`config.mk`:
```
export PLATFORM = ihp-sg13g2
export DESIGN_NAME = anim_sequencer
export DESIGN_NICKNAME = d
export VERILOG_FILES = /design/src/rtl/anim_sequencer_pkg.sv /design/src/rtl/anim_sequencer_frame_timer.sv /design/src/rtl/anim_sequencer.sv
export SDC_FILE = /design/constraint.sdc
export NUM_CORES = 1
export LEC_CHECK = 0
export BUFFER_PORTS_ARGS = -buffer_cell sg13g2_buf_2
export CAP_MARGIN = 20
export CELL_PAD_IN_SITES_DETAIL_PLACEMENT = 0
export CELL_PAD_IN_SITES_GLOBAL_PLACEMENT = 1
export CORE_MARGIN = 20
export CORE_UTILIZATION = 40
export CTS_BUF_LIST = sg13g2_buf_8
export CTS_CLUSTER_SIZE = 7
export DETAILED_ROUTE_END_ITERATION = 8
export PLACE_DENSITY_LB_ADDON = 0.3
export SKIP_LAST_GASP = 1
export SYNTH_ARGS = -nofsm -noshare
export SYNTH_HDL_FRONTEND = slang
export SYNTH_SLANG_ARGS = --single-unit
```
`constraint.sdc`:
```
create_clock -name clk -period 2 [get_ports clk]
set_input_delay 0.4 -clock clk [delete_from_list [all_inputs] [get_ports clk]]
set_output_delay 0.4 -clock clk [all_outputs]
set_load 0.01 [all_outputs]
```
`src/rtl/anim_sequencer_pkg.sv`:
```
// Shared display package: LCD geometry, pixel width and sequencer state
// encodings. Used by anim_sequencer and the spi_lcd driver.
package anim_sequencer_pkg;

  localparam int LCD_H = 162;  // rows per frame
  localparam int LCD_W = 132;  // pixels per row
  localparam int PIX_W = 16;   // RGB565 pixel width

  typedef enum logic {
    ST_IDLE = 1'b0,
    ST_PLAY = 1'b1
  } anim_state_t;

endpackage

```
`src/rtl/anim_sequencer_frame_timer.sv`:
```
// Frame timer: counts LCD refreshes per frame and steps the frame index.
// Ports:
//   clk, rst   - clock, synchronous active-high reset
//   clear      - restart at frame 0, hold count 0 (new animation loaded)
//   tick       - one LCD refresh completed while playing
//   frame_idx  - frame currently displayed
//   advance    - the next tick will move to another frame
//   wrap       - the next tick will move past the last frame
module frame_timer #(
  parameter int NUM_FRAMES   = 8,
  parameter int HOLD_REFRESH = 3,
  parameter int FRAME_W      = 3
) (
  input  logic               clk,
  input  logic               rst,
  input  logic               clear,
  input  logic               tick,
  output logic [FRAME_W-1:0] frame_idx,
  output logic               advance,
  output logic               wrap
);

  localparam int HOLD_W = $clog2(HOLD_REFRESH + 1);
  localparam logic [HOLD_W-1:0]  HOLD_LAST  = HOLD_W'(HOLD_REFRESH - 1);
  localparam logic [FRAME_W-1:0] FRAME_LAST = FRAME_W'(NUM_FRAMES - 1);

  logic [HOLD_W-1:0]  hold_q;
  logic [FRAME_W-1:0] frame_q;

  // Look-ahead flags so the parent can decide its next state from them
  // without a combinational path back through tick.
  assign advance   = (hold_q == HOLD_LAST);
  assign wrap      = advance && (frame_q == FRAME_LAST);
  assign frame_idx = frame_q;

  always_ff @(posedge clk) begin
    if (rst || clear) begin
      hold_q  <= '0;
      frame_q <= '0;
    end else if (tick) begin
      if (advance) begin
        hold_q  <= '0;
        frame_q <= wrap ? '0 : frame_q + FRAME_W'(1);
      end else begin
        hold_q <= hold_q + HOLD_W'(1);
      end
    end
  end

endmodule

```
`src/rtl/anim_sequencer.sv`:
```
// Animation sequencer: selects which stored animation/frame the LCD shows
// and converts the driver's row request into a frame ROM row address.
// All visible changes happen only on lcd_frame_done so a refresh never
// mixes two frames.
// Ports:
//   clk, rst        - clock, synchronous active-high reset
//   go              - request to advance to the next animation (pulses accumulate)
//   loop_en         - 1 loops the current animation, 0 plays it once
//   lcd_row         - row being fetched by the LCD driver
//   lcd_frame_done  - end-of-refresh pulse from the LCD driver
//   rom_addr        - registered frame ROM row address (1-cycle latency)
//   anim_id         - animation displayed
//   frame_idx       - frame displayed
//   playing         - high while in PLAY
module anim_sequencer #(
  parameter  int NUM_ANIM     = 4,
  parameter  int NUM_FRAMES   = 8,
  parameter  int HOLD_REFRESH = 3,
  parameter  int LCD_H        = anim_sequencer_pkg::LCD_H,
  parameter  int LCD_W        = anim_sequencer_pkg::LCD_W,
  localparam int ANIM_W       = $clog2(NUM_ANIM),
  localparam int FRAME_W      = (NUM_FRAMES > 1) ? $clog2(NUM_FRAMES) : 1,
  localparam int ADDR_W       = $clog2(NUM_ANIM * NUM_FRAMES * LCD_H)
) (
  input  logic              clk,
  input  logic              rst,
  input  logic              go,
  input  logic              loop_en,
  input  logic [7:0]        lcd_row,
  input  logic              lcd_frame_done,
  output logic [ADDR_W-1:0] rom_addr,
  output logic [ANIM_W-1:0] anim_id,
  output logic [FRAME_W-1:0] frame_idx,
  output logic              playing
);

  import anim_sequencer_pkg::*;

  localparam logic [ANIM_W-1:0] ANIM_LAST = ANIM_W'(NUM_ANIM - 1);

  anim_state_t       state_q, state_d;
  logic [ANIM_W-1:0] anim_q, anim_d;
  logic              pend_q, pend_d;
  logic [ANIM_W-1:0] tgt_q, tgt_d;
  logic [ADDR_W-1:0] addr_p1;

  logic [ANIM_W-1:0] base, go_tgt, tgt_eff;
  logic              pend_eff;
  logic              timer_clear, timer_tick;
  logic              advance, wrap;

  // Out-of-range rows saturate to the last visible row.
  function automatic logic [7:0] clamp_row(input logic [7:0] row);
    clamp_row = (32'(row) >= 32'(LCD_H)) ? 8'(LCD_H - 1) : row;
  endfunction

  function automatic logic [ADDR_W-1:0] row_addr(input logic [ANIM_W-1:0]  a,
                                                 input logic [FRAME_W-1:0] f,
                                                 input logic [7:0]         row);
    row_addr = ADDR_W'((32'(a) * 32'(NUM_FRAMES) + 32'(f)) * 32'(LCD_H)
                       + 32'(clamp_row(row)));
  endfunction

  frame_timer #(
    .NUM_FRAMES   (NUM_FRAMES),
    .HOLD_REFRESH (HOLD_REFRESH),
    .FRAME_W      (FRAME_W)
  ) u_frame_timer (
    .clk       (clk),
    .rst       (rst),
    .clear     (timer_clear),
    .tick      (timer_tick),
    .frame_idx (frame_idx),
    .advance   (advance),
    .wrap      (wrap)
  );

  // A go in the same cycle as lcd_frame_done is folded into the pending
  // request first, so it takes effect at that very boundary.
  always_comb begin
    base     = pend_q ? tgt_q : anim_q;
    go_tgt   = (base == ANIM_LAST) ? '0 : base + ANIM_W'(1);
    pend_eff = pend_q | go;
    tgt_eff  = go ? go_tgt : tgt_q;
  end

  always_comb begin
    state_d     = state_q;
    anim_d      = anim_q;
    pend_d      = pend_eff;
    tgt_d       = tgt_eff;
    timer_clear = 1'b0;
    timer_tick  = 1'b0;
    if (lcd_frame_done) begin
      if (pend_eff) begin
        pend_d      = 1'b0;
        timer_clear = 1'b1;
        anim_d      = tgt_eff;
        // Cycling round to animation 0 means back to the static screen.
        state_d     = (tgt_eff == '0) ? ST_IDLE : ST_PLAY;
      end else if (state_q == ST_PLAY) begin
        timer_tick = 1'b1;
        if (wrap && !loop_en) begin
          state_d = ST_IDLE;
          anim_d  = '0;
        end
      end
    end
  end

  always_ff @(posedge clk) begin
    if (rst) begin
      state_q <= ST_IDLE;
      anim_q  <= '0;
      pend_q  <= 1'b0;
      tgt_q   <= '0;
      addr_p1 <= '0;
    end else begin
      state_q <= state_d;
      anim_q  <= anim_d;
      pend_q  <= pend_d;
      tgt_q   <= tgt_d;
      // stage p1: registered ROM row address
      addr_p1 <= row_addr(anim_q, frame_idx, lcd_row);
    end
  end

  assign rom_addr = addr_p1;
  assign anim_id  = anim_q;
  assign playing  = (state_q == ST_PLAY);

endmodule

```
Yosys cells after proc, flatten, opt, wreduce, memory -nomap -nowiden
Index checks and enable logic that the tools add are counted.
{"block": "classes", "addsub": 5, "multipliers": 1, "magnitude_cmp": 1, "eq_ne": 3, "n_mux": 18, "bitwise_logic": 1, "n_reduce_logical": 10}
{"cell": "2-bit two-way mux", "n": 7}
{"cell": "13-bit by 8-bit adder with 13-bit output", "n": 1}
{"cell": "6-bit by 7-bit multiplier with 12-bit output (second input constant)", "n": 1}
{"cell": "1-bit two-way mux", "n": 9}
{"cell": "8-bit >= comparator (second input constant)", "n": 1}
{"cell": "8-bit two-way mux", "n": 1}
{"cell": "5-bit by 3-bit adder with 6-bit output", "n": 1}
{"cell": "2-bit by 1-bit adder with 2-bit output (second input constant)", "n": 2}
{"cell": "2-bit equality test (second input constant)", "n": 2}
{"cell": "2-bit nonzero test", "n": 2}
{"cell": "3-bit by 1-bit adder with 3-bit output (second input constant)", "n": 1}
{"cell": "3-bit equality test (second input constant)", "n": 1}
{"cell": "3-bit two-way mux", "n": 1}
{"cell": "3-bit AND reduction", "n": 1}
{"cell": "1-bit logical AND", "n": 2}
{"cell": "2-bit zero test", "n": 1}
{"cell": "2-bit AND reduction", "n": 1}
{"cell": "2-bit OR reduction", "n": 1}
{"cell": "1-bit zero test", "n": 1}
{"cell": "1-bit logical OR", "n": 1}
{"cell": "1-bit OR", "n": 1}
{"block": "totals", "reg_bits": 24, "inputBits": 13, "out_inout_bits": 19, "word_cells": 46}

Logic depth before layout (Yosys ltp)
Gate-level depths: netlist (run 1).
{"block": "depth", "ltp_word": 7, "ltp_mapped": 10, "depth_no_buf": 8}

Cells and area by module
A second synthesis (run 1) with hierarchy kept.
{"block": "unflattened", "hier_cells": 288, "area_unflattened_um2": 3839.0}
{"mod": "anim_sequencer", "n_inst": 1, "cells_per_inst": 260, "area_per_inst_um2": 3350.9, "seq_area_each_um2": 930.8}
{"mod": "frame_timer", "n_inst": 1, "cells_per_inst": 28, "area_per_inst_um2": 488.1, "seq_area_each_um2": 244.9}

Worst setup path before layout (run 1)
OpenSTA, ideal clock, no wires.
{"block": "synth_path", "kind": "input -> register", "start": "input port lcd_row[7]", "end": "register addr_p1[9], in the netlist rom_addr[9]", "setup_ns": 0.128, "t_arrival_ns": 1.607, "required_ns": 1.872, "slack_ns": 0.265, "cell_stages": 9, "path_buffers": 1, "cell_sequence": "buf_8 > nor2b_2 > xnor2_1 > mux2_1 > a221oi_1 > o21ai_1 > a21oi_2 > mux2_1 > o21ai_1"}
{"block": "synth_between", "elab_chain_len": 3}
{"element": "start: declaration", "line_no": "anim_sequencer.sv:29", "rtl": "input logic [7:0] lcd_row,"}
{"element": "8-bit >= comparator", "line_no": "anim_sequencer.sv:54", "rtl": "clamp_row = (32'(row) >= 32'(LCD_H)) ? 8'(LCD_H - 1) : row;"}
{"element": "8-bit two-way mux (*)", "line_no": "anim_sequencer.sv:54"}
{"element": "13-bit by 8-bit adder with 13-bit output (*)", "line_no": "anim_sequencer.sv:61", "rtl": "+ 32'(clamp_row(row)));"}
{"element": "end signal: assignment", "line_no": "anim_sequencer.sv:124", "rtl": "addr_p1 <= row_addr(anim_q, frame_idx, lcd_row);"}
{"element": "end: declaration", "line_no": "anim_sequencer.sv:45", "rtl": "logic [ADDR_W-1:0] addr_p1;"}
Every way passes the cells marked *; elsewhere a longest branch is shown, timed or not.
A chain may end at the register's enable or synchronous reset.

Final worst setup path (run 1)
{"block": "layout_path", "start": "input port lcd_row[6]", "end": "register addr_p1[9], in the netlist rom_addr[9]"}
Same word-level chain as after synthesis.

==> metrics, run 1 <==
Cells after Synth=209; antenna cells=0; most common cell after layout, fill and taps aside=buf_2; RSZ-0062 raised after global routing=false; input/output buffers=31; clock skew=0.00256 ns; fin crit share=0.915; highest net fanout along the worst path=5; I/O pins=32; CTS buffer count=5; All-Layer GR Usage=0.0475; Clock Tree Root=buf_8; R2R setup slack=0.34 ns; Least-Margin Pin Slew=0.266 ns; Critical Path Source=lcd_row[6]; share of layout cells above drive strength 1=0.140; overall die height=126 um; Max Cap Viol=0; clk buf depth=2; startpoint types=input pin; DRC=0; # clock sinks=24; Clock Latency Late Sink=0.14 ns; Avg Inst Size Synth=14.3 um2; Setup WS pre-CTS=0.0420 ns; most frequent cells in the layout=31 x buf_2, 29 x nor2_1, 24 x dfrbpq_1, 24 x tiehi, 18 x nand2_1; TAP cells=0; type of the tightest min-delay check=flop to flop; register area=1180 um2; postcts setup bufs=0; Hold Path Sink=u_frame_timer.hold_q[0]$_SDFFE_PP0P_; Detailed Routing Iterations Pass 1=4; utilization after layout=0.495; # nets final=286; # setup viols final=0; crit path time final=1.83 ns; post-route antenna net violation count=0; worst setup margin=0.170 ns; num rows=22; mean routed wirelength per cell=19.4 um; Crit. End Element=flop; Die W=126 um; Synth Cell Area=2990 um2; # fillers=458; hold_ws=0.314 ns; worst r2r path cells=8; WS Path Type=input pin to flop; Power per Cell Area=308 nW/um2; Core ar.=7150 um2; Slew Viols, Final=0; number of synthesized register bits=24; hold path depth=2; FF-to-FF End=rom_addr[9]$_SDFF_PP0_; Max VDD drop=2.87 mV; vias per cell=5.35; TritonCTS clock tree=done; number of hold buffers added after cts=0; vias=1451; max-fanout violation count=0; area of the multi-input gates=1640 um2; Post-Route WL=5.26 mm; sequential-to-total area share from yosys stat=0.393; pin count of the biggest net entering global routing=9; Clk pin slew, worst setup/hold paths=0.03 ns; first-pass GRT wire length=8.55 mm; # resized after CTS=0; DRT iter0 DRCs=35; endpoints failing hold=0; Critical Path AT=1.85 ns; TNS Setup=0 ns; H-tree depth=2; status=finished, final reports clean; dpl hpwl=4.21 mm; Lkg Pwr=0.234 uW; fmax=547 MHz; CP required=2.02 ns; reg-to-reg startpoint=u_frame_timer.frame_idx[0]$_SDFFE_PP0P_; full die area=16000 um2; Initial Utilization=0.418; number of global-route vias before repair=1458; min-delay src=u_frame_timer.hold_q[0]$_SDFFE_PP0P_; Worst slew margin=0.894; RePlAce Congestion=0.485; Distinct cells, synth=30; initial antenna violation count=0; yosys warns=1; Area Growth Syn to Fin=18.3%; total gr overflow=0; Design Power=1090 uW
==> report_power, final <==
| part | internal [uW] | switching, uW |
|---|---|---|
| sequential | 676 | 5.96 |
| clock | 184 | 115 |
| combinational | 46.9 | 60.3 |
==> per-layer routing <==
metal | vias up | wire (um) | global-route usage
Metal4 | 0 | 59 | 0
Metal2 | 616 | 3070 | 0.129
Metal3 | 10 | 2130 | 0.0687
Metal1 | 825 | - | -
Metal5 | - | 0 | 0
==> worst max-delay path, stage by stage <==
cell	delay [ns]
buf_2	0.08
nor2b_2	0.13
xnor2_1	0.17
mux2_1	0.20
a221oi_1	0.25
o21ai_1	0.20
a21oi_2	0.14
mux2_1	0.19
o21ai_1	0.08
==> cells in the mapped netlist <==
cell	count	area [um2]
a21oi_2	1	14.5
nor3_1	10	90.7
xnor2_1	13	189
nand3_1	3	27.2
buf_2	1	9.07
inv_1	5	27.2
or3_1	1	12.7
and2_1	4	36.3
dfrbpq_1	24	1180
or4_1	1	14.5
o21ai_1	17	154
nor2b_2	1	12.7
buf_4	1	14.5
a221oi_1	3	43.5
tiehi	1	7.26
nor2b_1	13	118
a21oi_1	17	154
buf_8	2	47.2
a21o_1	2	25.4
nand3b_1	1	12.7
buf_1	9	65.3
nand2_1	18	131
xor2_1	8	116
nand4_1	1	10.9
a22oi_1	8	86.8
nor4_1	1	10.9
nor2_1	29	210
nand2b_1	5	45.4
or2_1	4	36.3
mux2_1	5	90.7
==> stage by stage <==
| step | instances | area, um2 |
|---|---|---|
| global route | 271 | 3540 |
| finish | 271 | 3540 |
| global placement | 266 | 3420 |
| floorplan | 232 | 3160 |
| CTS | 271 | 3540 |
| detailed placement | 266 | 3420 |
==> sequential cells by signal (all words and copies together) (netlist names) <==
| signal | count |
|---|---|
| tgt_q | 2 |
| u_frame_timer.frame_idx | 3 |
| u_frame_timer.hold_q | 2 |
| anim_id | 2 |
| pend_q | 1 |
| playing | 1 |
| rom_addr | 13 |
==> kinds of logic (layout without fill, tap and decap cells) <==
family,after synthesis,after routing,share of synthesized area
muxes,5,5,0.0303
AOI/OAI and AO/OA,48,48,0.160
DFF,24,24,0.393
other,1,24,0.00243
and+or+nand+nor,92,92,0.257
buffers and inverters,18,57,0.0546
xor gates and xnor gates,21,21,0.102
==> final cells by class <==
class | count | share of cell area
clock buffers | 5 | 0.0334
inverters | 5 | 0.00770
multi-input cells | 166 | 0.465
flip-flops and latches | 24 | 0.332
tie cells | 24 | 0.0493
repair buffers | 47 | 0.112
==> how the worst max path moves through the flow <==
stage / to / cells after the start
final: rom_addr[9]$_SDFF_PP0_ / 9
after global routing: rom_addr[9]$_SDFF_PP0_ / 9
after CTS: rom_addr[9]$_SDFF_PP0_ / 9
after detailed placement: rom_addr[9]$_SDFF_PP0_ / 9
after global placement: rom_addr[9]$_SDFF_PP0_ / 9
after floorplan: rom_addr[9]$_SDFF_PP0_ / 9
No activity file was read; power rests on OpenSTA's default activity.
==> inputs of run 2 (changes only) <==
==> constraint.sdc (replaced) <==
create_clock -name clk -period 2 [get_ports clk]
set_input_delay 0.4 -clock clk [delete_from_list [all_inputs] [get_ports clk]]
set_output_delay 0.4 -clock clk [all_outputs]
set_load 0.05 [all_outputs]
==> run 2 against run 1 <==
Effect of this change: register-to-register slack worse by 0.04 ns; non-clock buffer count up 1; clock skew hardly changed; critical path type unchanged.
==> metrics, run 2 (synthesized netlist as in run 1, its figures left out) <==
reg-to-reg startpoint=u_frame_timer.frame_idx[1]$_SDFFE_PP0P_; type of the tightest min-delay check=flop to flop; dpl hpwl=4.15 mm; endpoints failing hold=0; Least-Margin Pin Slew=0.263 ns; Metal2 WL=3.11 mm; Slew Viols, Final=0; Clock Latency Late Sink=0.14 ns; Critical Path AT=1.82 ns; RSZ-0062 raised after global routing=false; highest net fanout along the worst path=5; Metal3 Wirelength=2.09 mm; I/O pins=32; number of hold buffers added after cts=0; Max Cap Viol=0; Lkg Pwr=0.235 uW; TritonCTS clock tree=done; RePlAce Congestion=0.485; DRT iter0 DRCs=58; vias=1454; Die W=126 um; initial antenna violation count=0; vias per cell=5.35; overall die height=126 um; clock skew=0.00214 ns; CTS buffer count=5; # resized after CTS=0; Metal4 WL post-DR=55 um; post-route antenna net violation count=0; fin crit share=0.905; DRC=0; mean routed wirelength per cell=19.3 um; # fillers=456; Max VDD drop=5.14 mV; input/output buffers=31; status=finished, final reports clean; # nets final=287; num rows=22; min-delay src=u_frame_timer.hold_q[0]$_SDFFE_PP0P_; WS Path Type=input pin to flop; most frequent cells in the layout=31 x buf_2, 29 x nor2_1, 24 x dfrbpq_1, 24 x tiehi, 18 x nand2_1; pin count of the biggest net entering global routing=9; R2R setup slack=0.30 ns; Area Growth Syn to Fin=18.5%; max-fanout violation count=0; antenna cells=0; All-Layer GR Usage=0.0477; fmax=553 MHz; full die area=16000 um2; register area=1180 um2; worst r2r path cells=9; # setup viols final=0; CP required=2.01 ns; startpoint types=input pin; area post-placement=3430 um2; hold path depth=2; FF-to-FF End=rom_addr[10]$_SDFF_PP0_; fin cells=272; post-route cell area=3540 um2; TNS Setup=0 ns; Design Power=1120 uW; Initial Utilization=0.418; area of the multi-input gates=1640 um2; # clock sinks=24; crit path time final=1.81 ns; number of global-route vias before repair=1467; Power per Cell Area=315 nW/um2; Clock Tree Root=buf_8; Clk pin slew, worst setup/hold paths=0.03 ns; Worst slew margin=0.895; total gr overflow=0; Post-Route WL=5.26 mm; postcts setup bufs=0; Placed Cells=267; first-pass GRT wire length=8.66 mm; clk buf depth=2; Hold Path Sink=u_frame_timer.hold_q[0]$_SDFFE_PP0P_; H-tree depth=2; most common cell after layout, fill and taps aside=buf_2; TAP cells=0; share of layout cells above drive strength 1=0.140; Crit. End Element=flop; Core ar.=7150 um2; Detailed Routing Iterations Pass 1=4; max FFs per register=13
-- run 2: report_power, final --
part | internal (uW) | switching (uW) | total [uW]
logic | 47.6 | 84.7 | 132
clock network | 184 | 118 | 303
registers | 675 | 6.10 | 682
-- run 2: area by class of cell --
class | count | share of cell area
Tie cell | 24 | 0.0492
Clock buffer | 5 | 0.0333
Timing Repair Buffer | 48 | 0.114
Inverter | 5 | 0.00768
Multi-Input combinational cell | 166 | 0.464
Sequential cell | 24 | 0.332
-- run 2: through the flow --
step | worst slack (ns) | hold WS (ns) | util
after floorplan | 0.265 | 0.294 | -
after global placement | 0.0879 | 0.311 | 0.479
after detailed placement | 0.0653 | 0.312 | 0.479
after CTS | 0.211 | 0.320 | 0.496
after global routing | 0.0903 | 0.344 | 0.496
final | 0.191 | 0.320 | 0.496
-- run 2: worst max path at each step --
stage               depth (start not counted)       start                endpoint  slack, ns
floorplan                                   9  lcd_row[7]  rom_addr[9]$_SDFF_PP0_       0.27
global placement                            9  lcd_row[6]  rom_addr[9]$_SDFF_PP0_       0.09
detailed placement                          9  lcd_row[6]  rom_addr[9]$_SDFF_PP0_       0.07
CTS                                         9  lcd_row[6]  rom_addr[9]$_SDFF_PP0_       0.21
global route                                9  lcd_row[6]  rom_addr[9]$_SDFF_PP0_       0.09
finish                                      9  lcd_row[6]  rom_addr[9]$_SDFF_PP0_       0.19
-- run 2: metal layers --
metal / vias up / track usage / part of all wire
Metal1: 832 / - / -
Metal3: 10 / 0.0658 / 0.40
Metal2: 612 / 0.134 / 0.59
Metal4: 0 / 0 / 0.010
Metal5: - / 0 / 0
-- run 2: worst max-delay path, stage by stage --
cell and delay [ns]:
buf_2 0.08, nor2b_2 0.13, xnor2_1 0.16, mux2_1 0.20, a221oi_1 0.25, o21ai_1 0.19, a21oi_2 0.14, mux2_1 0.18
o21ai_1 0.09
==> inputs of run 3 (changes only) <==
--- a/config.mk
+++ b/config.mk
@@ -7,14 +7,13 @@
 export LEC_CHECK = 0
 export BUFFER_PORTS_ARGS = -buffer_cell sg13g2_buf_2
 export CAP_MARGIN = 20
-export CELL_PAD_IN_SITES_DETAIL_PLACEMENT = 0
-export CELL_PAD_IN_SITES_GLOBAL_PLACEMENT = 1
 export CORE_MARGIN = 20
 export CORE_UTILIZATION = 40
 export CTS_BUF_LIST = sg13g2_buf_8
 export CTS_CLUSTER_SIZE = 7
 export DETAILED_ROUTE_END_ITERATION = 8
 export PLACE_DENSITY_LB_ADDON = 0.3
+export SETUP_SLACK_MARGIN = 0.3
 export SKIP_LAST_GASP = 1
 export SYNTH_ARGS = -nofsm -noshare
 export SYNTH_HDL_FRONTEND = slang
==> run 3 against run 2 <==
Effect of this change: sequential power is essentially flat; largest cell class unchanged; critical path type unchanged; register-to-register slack improved by 0.07 ns; global-route usage grew 0.12 points; critical path depth grew 2; highest routed layer unchanged; hold slack worse by 0.0025 ns; total power grew 0.29%.
==> metrics, run 3 (synthesized netlist as in run 1, its figures left out) <==
sw frac=0.186; number of hold buffers added after cts=0; highest net fanout along the worst path=4; type of the tightest min-delay check=flop to flop; Power per Cell Area=308 nW/um2; Metal2 WL=3.09 mm; max FFs per register=13; reg-to-reg startpoint=u_frame_timer.frame_idx[1]$_SDFFE_PP0P_; Lkg Pwr=0.233 uW; most common cell after layout, fill and taps aside=buf_2; uppermost layer routed=Metal4; DRT iter0 DRCs=61; Clk pin slew, worst setup/hold paths=0.03 ns; register area=1180 um2; Max VDD drop=5.84 mV; crit path time final=1.68 ns; RSZ-0062 raised after global routing=true; dpl hpwl=4.29 mm; Metal4 WL post-DR=85 um; startpoint types=input pin; # setup viols final=0; pin count of the biggest net entering global routing=9; antenna cells=0; Pint=912 uW; NetSw=208 uW; area of the multi-input gates=1650 um2; initial antenna violation count=0; TritonCTS clock tree=done; CTS buffer count=5; # nets final=292; max-fanout violation count=0; post-route antenna net violation count=0; clock skew=0.00276 ns; share of layout cells above drive strength 1=0.148; most frequent cells in the layout=30 x buf_2, 29 x nor2_1, 24 x dfrbpq_1, 24 x tiehi, 21 x buf_1; clk buf depth=2; # clock sinks=24; Clock Latency Late Sink=0.14 ns; number of global-route vias before repair=1466; fmax=594 MHz; RePlAce Congestion=0.485; All-Layer GR Usage=0.0489; Area Growth Syn to Fin=21.5%; Sequential Power Share=0.609; FF-to-FF End=rom_addr[9]$_SDFF_PP0_; DRC=0; TNS Setup=0 ns; overall die height=126 um; worst r2r path cells=9; Post-Route WL=5.38 mm; vias=1478; Initial Utilization=0.418; Crit. End Element=flop; Die W=126 um; full die area=16000 um2; mean routed wirelength per cell=19.4 um; endpoints failing hold=0; TAP cells=0; Core ar.=7150 um2; Clock Tree Root=buf_8; Max Cap Viol=0; Least-Margin Pin Slew=0.284 ns; fin crit share=0.842; fin cells=277; hold path depth=2; status=finished, final reports clean; Placed Cells=265; CP required=2.01 ns; I/O pins=32; WS Path Type=input pin to flop; num rows=22; Worst slew margin=0.887; vias per cell=5.34; Critical Path AT=1.70 ns; Metal3 Wirelength=2.20 mm; Hold Path Sink=u_frame_timer.hold_q[0]$_SDFFE_PP0P_; total gr overflow=0; first-pass GRT wire length=8.86 mm; R2R setup slack=0.37 ns; H-tree depth=2; # fillers=432; Logic pwr share=0.123; Slew Viols, Final=0; min-delay src=u_frame_timer.hold_q[0]$_SDFFE_PP0P_; clock power share=0.268; input/output buffers=31; Detailed Routing Iterations Pass 1=4
## run 3: cell types whose count changed in the layout (fill, tap and decap cells not counted), sizes merged
cell and delta:
buf +5
## run 3: repair_timing
| action | CTS | global route |
|---|---|---|
| setup buffers | 3 | 4 |
| resized for setup | 0 | 5 |
| endpoints found under the setup margin | 2 | 4 |
| pin swaps | 2 | 7 |
## run 3: area by class of cell
cell class | instances | share of cell area
clock buffers | 5 | 0.0325
inverters | 5 | 0.00749
multi-input cells | 166 | 0.455
flip-flops and latches | 24 | 0.324
tie cells | 24 | 0.0479
repair buffers | 53 | 0.133
## run 3: per-stage QoR
step	total power [uW]	setup slack (ns)	instance area (um2)	hold slack [ns]	util
floorplan	783	0.299	3180	0.294	-
global route	1160	0.216	3630	0.352	0.509
detailed placement	819	0.0843	3410	0.311	0.477
global placement	819	0.150	3410	0.310	0.477
finish	1120	0.316	3630	0.318	0.509
CTS	1120	0.322	3550	0.319	0.497
## run 3: layer usage
metal | GRT usage | up-vias
Metal1 | - | 838
Metal2 | 0.132 | 618
Metal3 | 0.0709 | 22
Metal4 | 0 | 0
Metal5 | 0 | -
## run 3: how the worst max path moves through the flow
stage                    start                     end  slack, ns  cells after the start
floorplan           lcd_row[7]  rom_addr[9]$_SDFF_PP0_       0.30                      9
global placement    lcd_row[6]  rom_addr[9]$_SDFF_PP0_       0.15                      9
detailed placement  lcd_row[6]  rom_addr[9]$_SDFF_PP0_       0.08                      9
CTS                 lcd_row[6]  rom_addr[9]$_SDFF_PP0_       0.32                     10
global route        lcd_row[6]  rom_addr[9]$_SDFF_PP0_       0.22                     11
finish              lcd_row[6]  rom_addr[9]$_SDFF_PP0_       0.32                     11
## run 3: power by group through the flow
| stage | combinational [uW] | sequential (uW) | clock [uW] |
|---|---|---|---|
| after floorplan | 69.1 | 714 | 0 |
| after global placement | 131 | 687 | 0 |
| after detailed placement | 132 | 688 | 0 |
| after CTS | 133 | 682 | 310 |
| after global routing | 151 | 683 | 329 |
| final | 138 | 682 | 300 |
## run 3: worst max-delay path: stages
cell and delay (ns):
buf_16 0.05, nor2b_2 0.11, xnor2_1 0.11, buf_1 0.09, or3_1 0.13, a221oi_1 0.15
buf_2 0.13, o21ai_1 0.12, a21oi_2 0.13, mux2_1 0.18, o21ai_1 0.09
